**src/rtl/shift_sched_if.sv**
```systemverilog
// shift_sched_if: request side and beat side handshake bundle for shift_sched.
// The slave modport is the scheduler; the master modport is whoever drives
// requests and consumes beats (the slr stage plus its upstream).
interface shift_sched_if #(
  parameter int n     = 8,
  parameter int amt_n = 3,
  parameter int tot_n = 5
);
  logic             in_valid;
  logic             in_ready;
  logic [n-1:0]     in_d;
  logic [tot_n-1:0] in_amt;
  logic             o_valid;
  logic             o_ready;
  logic [n-1:0]     o_d;
  logic [amt_n-1:0] o_amt;
  logic             o_last;
  logic             busy;

  modport slave (
    input  in_valid, in_d, in_amt, o_ready,
    output in_ready, o_valid, o_d, o_amt, o_last, busy
  );

  modport master (
    output in_valid, in_d, in_amt, o_ready,
    input  in_ready, o_valid, o_d, o_amt, o_last, busy
  );
endinterface

```
**src/rtl/shift_sched.sv**
```systemverilog
// shift_sched: breaks one logical right shift of up to 2^tot_n-1 bits into
// beats of at most 2^amt_n-1 bits each, for a downstream slr stage. The data
// word is pre-shifted locally after every beat, so the slr stage applied to
// the last beat produces in_d >> in_amt with zero fill.
module shift_sched #(
  parameter int n     = 8,
  parameter int amt_n = 3,
  parameter int tot_n = 5
) (
  input logic            clk,
  input logic            rst,
  shift_sched_if.slave   s
);
  // Largest per-beat shift, in both widths it gets compared/assigned at.
  localparam int               max_i = (1 << amt_n) - 1;
  localparam logic [tot_n-1:0] max_t = tot_n'(max_i);
  localparam logic [amt_n-1:0] max_a = '1;

  typedef enum logic {IDLE, ISSUE} st_t;

  st_t              st;
  logic [n-1:0]     cur;   // data as it stands before the current beat
  logic [tot_n-1:0] rem;   // shift still owed, including the current beat

  logic             issue;
  logic             fits;
  logic [amt_n-1:0] beat_amt;

  // Current beat size: whatever is left, capped at the per-beat maximum.
  // Using <= means an exact multiple ends on a full beat, never a 0-beat.
  always_comb begin
    issue    = (st == ISSUE);
    fits     = (rem <= max_t);
    beat_amt = fits ? rem[amt_n-1:0] : max_a;
  end

  // Beat outputs come straight off the registers and are zero outside ISSUE,
  // so they stay stable under backpressure and clear with the reset.
  assign s.in_ready = ~issue;
  assign s.busy     = issue;
  assign s.o_valid  = issue;
  assign s.o_d      = issue ? cur : '0;
  assign s.o_amt    = issue ? beat_amt : '0;
  assign s.o_last   = issue & fits;

  // Sequencer: load in IDLE, step cur/rem on every accepted beat, and return
  // to IDLE on the last one (the next cycle is the idle bubble).
  always_ff @(posedge clk or negedge rst) begin
    if (!rst) begin
      st  <= IDLE;
      cur <= '0;
      rem <= '0;
    end else begin
      case (st)
        IDLE: begin
          if (s.in_valid) begin
            cur <= s.in_d;
            rem <= s.in_amt;
            st  <= ISSUE;
          end
        end
        ISSUE: begin
          if (s.o_ready) begin
            cur <= cur >> beat_amt;
            rem <= rem - tot_n'(beat_amt);
            if (fits) st <= IDLE;
          end
        end
        default: st <= IDLE;
      endcase
    end
  end
endmodule

```
**src/flat_wrapper.sv**
```systemverilog
// flat-port wrapper written by rule: the top's interface ports become plain ports
module shift_sched_flat 
#(
  parameter int n     = 8,
  parameter int amt_n = 3,
  parameter int tot_n = 5
)
  (clk, rst, s_in_valid, s_in_d, s_in_amt, s_o_ready, s_in_ready, s_o_valid, s_o_d, s_o_amt, s_o_last, s_busy);
  shift_sched_if #(.n(n), .amt_n(amt_n), .tot_n(tot_n)) s_i ();
  input logic clk;
  input logic rst;
  input wire logic [$bits(s_i.in_valid)-1:0] s_in_valid;
  input wire logic [$bits(s_i.in_d)-1:0] s_in_d;
  input wire logic [$bits(s_i.in_amt)-1:0] s_in_amt;
  input wire logic [$bits(s_i.o_ready)-1:0] s_o_ready;
  output wire logic [$bits(s_i.in_ready)-1:0] s_in_ready;
  output wire logic [$bits(s_i.o_valid)-1:0] s_o_valid;
  output wire logic [$bits(s_i.o_d)-1:0] s_o_d;
  output wire logic [$bits(s_i.o_amt)-1:0] s_o_amt;
  output wire logic [$bits(s_i.o_last)-1:0] s_o_last;
  output wire logic [$bits(s_i.busy)-1:0] s_busy;
  assign s_i.in_valid = s_in_valid;
  assign s_i.in_d = s_in_d;
  assign s_i.in_amt = s_in_amt;
  assign s_i.o_ready = s_o_ready;
  assign s_in_ready = s_i.in_ready;
  assign s_o_valid = s_i.o_valid;
  assign s_o_d = s_i.o_d;
  assign s_o_amt = s_i.o_amt;
  assign s_o_last = s_i.o_last;
  assign s_busy = s_i.busy;
  shift_sched #(.n(n), .amt_n(amt_n), .tot_n(tot_n)) u_core (.clk(clk), .rst(rst), .s(s_i));
endmodule
```
**config.mk**
```make
export PLATFORM = asap7
export DESIGN_NAME = shift_sched_flat
export DESIGN_NICKNAME = d
export VERILOG_FILES = /design/src/rtl/shift_sched_if.sv /design/src/rtl/shift_sched.sv /design/src/flat_wrapper.sv
export SDC_FILE = /design/constraint.sdc
export NUM_CORES = 1
export LEC_CHECK = 0
export BUFFER_PORTS_ARGS = -buffer_cell BUFx2_ASAP7_75t_R
export CORE_MARGIN = 1
export CORE_UTILIZATION = 25
export CORNER = WC
export DETAILED_ROUTE_END_ITERATION = 7
export GPL_ROUTABILITY_DRIVEN = 0
export HOLD_SLACK_MARGIN = 5.0
export PLACE_DENSITY = 0.44
export SYNTH_ARGS = -nofsm -noshare
export SYNTH_HDL_FRONTEND = slang
export SYNTH_SLANG_ARGS = --single-unit
```
**constraint.sdc**
```tcl
# times in ps, capacitances in fF
create_clock -name clk -period 465 [get_ports clk]
set_input_delay 0 -clock clk [delete_from_list [all_inputs] [get_ports clk]]
set_output_delay 0 -clock clk [all_outputs]
set_load 10 [all_outputs]
```
======== Word-level counts from Yosys, hierarchy flattened ========
Index checks and enable logic that the tools add are counted.
Widths: inputs -> output; s select.
word-level totals
  register bits after elaboration ......... 14
  input bits .............................. 17
  output and inout bits ................... 15
  word-level logic and storage cells ...... 24
operators by class
  $add $sub $neg .......................... 1
  magnitude comparators ................... 1
  equality and inequality tests ........... 2
  shifts and indexed selects .............. 1
  muxes and demuxes ....................... 13
  bitwise gates (word level) .............. 2
  reductions and logical operators ........ 1
operator list
  kind                number
  $mux 8              3
  $pmux 8 s2          1
  $mux 5              2
  $pmux 5 s2          1
  $shr 8x3->8         1
  $mux 3              2
  $le 5x3->1 const B  1
  $sub 5x3->5         1
  $ne 2x2->1 const B  2
  $mux 1              3
  $pmux 1 s2          1
  $reduce_and 2->1    1
  $and 1x1->1         1
  $not 1->1           1

======== Logic depth before layout (Yosys ltp) ========
  word-level depth ........................ 5
  mapped depth ............................ 7
  gate-level depth less buffers ........... 5

======== Worst setup path after synthesis ========
OpenSTA, ideal clock, no wires.
  path type ............................... register to register
  from .................................... reg u_core.st, in the netlist u_core.s.busy
  to ...................................... reg u_core.cur[3]
  setup time .............................. 41.3 ps
  arrival ................................. 418.6 ps
  data required time ...................... 423.7 ps
  path slack .............................. 5.0 ps
  stages on the path, launching flop included .. 6
  path buffers ............................ 1
  period minus slack after synthesis ...... 460.0 ps
  cells stage by stage .................... DFFASRHQNx1 BUFx6f AOI21x1 AND4x2 NOR2x1 AOI22x1
between the ends
  cells in the longest elaborated chain, start to end .. 3
  elaborated cells between the ends (all ways) .. 5
  classes of those cells .................. eq/ne (2); mux (1); bitwise (1); reduce/logical (1)
ends and longest elaborated chain
  item                               RTL line           source
  start, declared                    shift_sched.sv:21  st_t st;
  start signal, assigned             shift_sched.sv:50  st <= IDLE;
  start signal, assigned             shift_sched.sv:59  st <= ISSUE;
  start signal, assigned             shift_sched.sv:66  if (fits) st <= IDLE;
  $not 1->1                          shift_sched.sv:54  case (st)
  $ne 2x2->1 (no source line)        -
  $reduce_and 2->1 (no source line)  -
  end signal, assigned               shift_sched.sv:57  cur <= s.in_d;
  end signal, assigned               shift_sched.sv:64  cur <= cur >> beat_amt;
  end, declared                      shift_sched.sv:22  logic [n-1:0] cur;
Parallel ways exist; a longest one is shown, timed or not.
A chain may end at the register's enable or synchronous reset.

======== Worst setup path after layout ========
  from .................................... reg u_core.rem[0]
  to ...................................... reg u_core.rem[4]
between the ends
  cells in the longest elaborated chain, start to end .. 5
ends and longest elaborated chain
  item                    RTL line           source
  start, declared         shift_sched.sv:23  logic [tot_n-1:0] rem;
  start signal, assigned  shift_sched.sv:58  rem <= s.in_amt;
  start signal, assigned  shift_sched.sv:65  rem <= rem - tot_n'(beat_amt);
  $le 5x3->1              shift_sched.sv:33  fits = (rem <= max_t);
  $mux 3                  shift_sched.sv:34  beat_amt = fits ? rem[amt_n-1:0] : max_a;
  $sub 5x3->5 (*)         shift_sched.sv:65
  $mux 5 (*)              shift_sched.sv:63  if (s.o_ready) begin
  $pmux 5 s2 (*)          shift_sched.sv:54
Every way passes the cells marked *; elsewhere a longest branch is shown, timed or not. The select of a mux whose other input is x is not followed.

==> qor.yml <==
power_and_ir_drop:
  total_power_uw: 346
  seqPwrFrac_pct: 21.7
  clock_power_share_pct: 6.0
  pwr_density_cell_mw_per_mm2: 15100
  total_leakage_power_uw: 0.214
  switching_share_pct: 53.9
  net-switching-power_uw: 186
  ir_worst_vdd_v: 0.00223
  comb_power_share_pct: 72.2
  cell_internal_pwr_uw: 159
sta:
  timing.max_slew.rel_slack_pct: 61.4
  final-hold-violation-count: 0
  min_period_over_period_pct: 93.0
  period_minus_slack_ps: 432
  max_slew.worst_pin.slew_ps: 124
  rsz_0062_raised_after_global_routing: "false"
  setup_violations: 0
  finalClockSkew_ps: 6.06
  clock.fmax_mhz: 2310
  slew_viol_final: 0
  setup_tns_ps: 0
hold_path:
  hold_path_depth: 4
  holdPathEnd: "u_core.rem[1]"
  min-delay-path-class: "input port to flip-flop"
  hold_path.startpoint: "s_in_amt[1]"
clock_tree:
  worst_skew_pair.late_latency_ps: 65
  numClockSinks: 14
  clock_tree_from_tritoncts: "built"
  cts_buffer_depth: 2
  cells_resized_by_post_cts_repair: 0
  clock_root_buffer_master: "BUFx2_ASAP7_75t_R"
  cts_buffers: 3
  cts.reportedPaths.clkPinSlew_ps: 46
  cts_htree_levels: 1
routing:
  detail_route.first_pass.iterations: 2
  antenna_violating_nets_post_route: 0
  post_drt_wl_per_cell_um: 1.66
  drt_first_iter_violations: 35
  drt-total-wl_um: 426
  dr_drc_count: 0
  route.vias.total: 1500
  via_per_inst: 5.86
grt:
  grt_start_max_net_pins: 15
  grt_first_pass_wirelength_um: 674
  grt_overflow_total: 0
  first_global_vias: 1440
  groute.usage.overall_pct: 5.22
flow_run:
  drv_cap: 0
setup_path:
  worst-r2r-setup-slack_ps: 33
  destination_of_the_worst_register_to_register_timing_path: "u_core.rem[4]"
  worstRegToRegCells: 7
  timing.critical_path.arrival_ps: 470
  critPathRequiredTime_ps: 502
  timing.critical_path.from_type: "flip-flop"
  endpoint_kind: "flip-flop"
  r2r-start: "u_core.rem[0]"
  timing.setup.critical_path_class: "flip-flop to flip-flop"
  critical_path_peak_fanout: 10
die:
  die_h_um: 10.2
  pin_count: 32
  floorplan.die.width_um: 10.2
  core_um2: 66.0
  floorplan.rows: 30
  design.die.area_um2: 105
  initial_core_util_pct: 25.7
logic_synthesis:
  syn_avg_cell_area_um2: 0.130
  yosys_warnings: 1
  ys_types: 31
  yosysSeqAreaShare_pct: 31.3
  synth_area_um2: 16.9
  synth_seq_cells: 14
  postSynthCellCount: 130
place:
  port_buffers: 31
  dp_hpwl_um: 336
  number_of_cells_after_detailed_placement: 228
final_layout:
  proportion_of_layout_cells_with_a_drive_suffix_above_1_pct: 51.0
  final_core_util_pct: 34.7
  nets: 214
  fill_cell_total_of_the_finished_layout: 369
  final_cells: 256
  syn_to_final_growth_pct: 35.4
  antenna_cells_inserted: 0
run_status:
  outcome: "finished, final reports clean"
kinds of logic after synthesis:
family | Yosys count | share of synthesized area (%)
AND/OR/NAND/NOR | 48 | 26.8
buffers and inverters | 21 | 9.29
flip-flops | 14 | 31.3
AO/OA/AOI/OAI | 46 | 32.4
other | 1 | 0.258
sequential cells by signal, summed over array words and instances (netlist names):
signal / cells
u_core.cur: 8
u_core.rem: 5
u_core.s.busy: 1
cell usage after synthesis, drive strengths merged:
library cell   n  share of area, %
OA211          5               3.4
NAND2         10               5.5
AO21           6               3.1
NOR2          13               6.7
AND3           6               3.2
AND2           9               5.7
OR4            2               1.2
AOI211         1               1.0
INV           10               2.8
AND4           2               1.4
TIEHI          1              0.26
AO22           3               2.3
DFFASRHQN     14                31
OAI21          2               1.4
OR2            3               1.5
OA21          11               6.6
OR3            3               1.5
AOI21          3               2.1
AOI22          3               2.6
AO221          6               5.3
AO32           5               3.4
OA222          1               1.0
BUF           11               6.5
power by group through the flow:
stage | Combinational [uW] | Clock [uW] | Sequential [uW]
finish | 250 | 20.9 | 75.1
global route | 260 | 21.9 | 77.3
CTS | 252 | 21.4 | 75.5
detailed placement | 246 | 0 | 76.5
global placement | 246 | 0 | 76.5
floorplan | 222 | 0 | 69.1
layout by cell type, fill, tap and decap left out, types with 6 or more instances in the layout:
| cell type | n |
|---|---|
| NOR2x1_ASAP7_75t_R | 13 |
| AND2x2_ASAP7_75t_R | 6 |
| INVx1_ASAP7_75t_R | 9 |
| NAND2x1_ASAP7_75t_R | 9 |
| DFFASRHQNx1_ASAP7_75t_R | 14 |
| AO21x1_ASAP7_75t_R | 6 |
| TIEHIx1_ASAP7_75t_R | 14 |
| BUFx2_ASAP7_75t_R | 63 |
| OA21x2_ASAP7_75t_R | 11 |
critical path, stage by stage, from the launching register on:
cell and delay (ps):
DFFASRHQNx1_ASAP7_75t_R 146, BUFx2_ASAP7_75t_R 61, OR3x1_ASAP7_75t_R 51, AND2x2_ASAP7_75t_R 35, AND4x2_ASAP7_75t_R 32, OAI21x1_ASAP7_75t_R 18, OA21x2_ASAP7_75t_R 36, BUFx2_ASAP7_75t_R 26
area by class of cell:
cell class / count / area, um^2 / share of cell area, %
multi-input cells: 94 / 10.0 / 43.7
flip-flops and latches: 14 / 5.31 / 23.1
repair buffers: 60 / 4.37 / 19.1
well taps: 60 / 1.75 / 7.63
tie cells: 14 / 0.612 / 2.67
inverters: 10 / 0.481 / 2.10
clock buffers: 4 / 0.394 / 1.72
routing by layer:
metal  vias to the layer above  share of wire [%]  wire, um  GRT usage, %
M4                          21                7.7        33          1.92
M3                          78                 49       209          10.4
M7                           -                  0         0             0
M6                           0                  0         0             0
M2                         816                 39       167          11.3
M1                         585                  -         -             -
M5                           0                3.5        15          1.71
how the worst max path moves through the flow:
stage                              from       endpoint  slack, ps  cells past startpoint
after floorplan           u_core.s.busy  u_core.cur[3]          5                      5
after CTS                 u_core.rem[0]  u_core.rem[4]         34                      7
final                     u_core.rem[0]  u_core.rem[4]         33                      7
after global routing      u_core.rem[0]  u_core.rem[4]         23                      7
after global placement    u_core.rem[3]  u_core.cur[0]         68                      5
after detailed placement  u_core.rem[0]  u_core.rem[4]         68                      6
metrics by stage:
step	instance area [um^2]	hold slack (ps)	worst slack [ps]
2_1_floorplan	17.5	-28.2	5.02
4_1_cts	22.9	11.5	33.9
6_report	22.9	12.9	32.5
5_1_grt	22.9	11.1	22.6
3_5_place_dp	20.8	21.4	67.8
3_3_place_gp	20.8	20.9	68.2
repair_timing:
| item | CTS | global route |
|---|---|---|
| setup buffers | 0 | 0 |
| endpoints found under the setup margin | 0 | 0 |
| endpoints found under the hold margin | 27 | 0 |
| hold buffers | 24 | 0 |
Power figures use the tool's default switching activity.
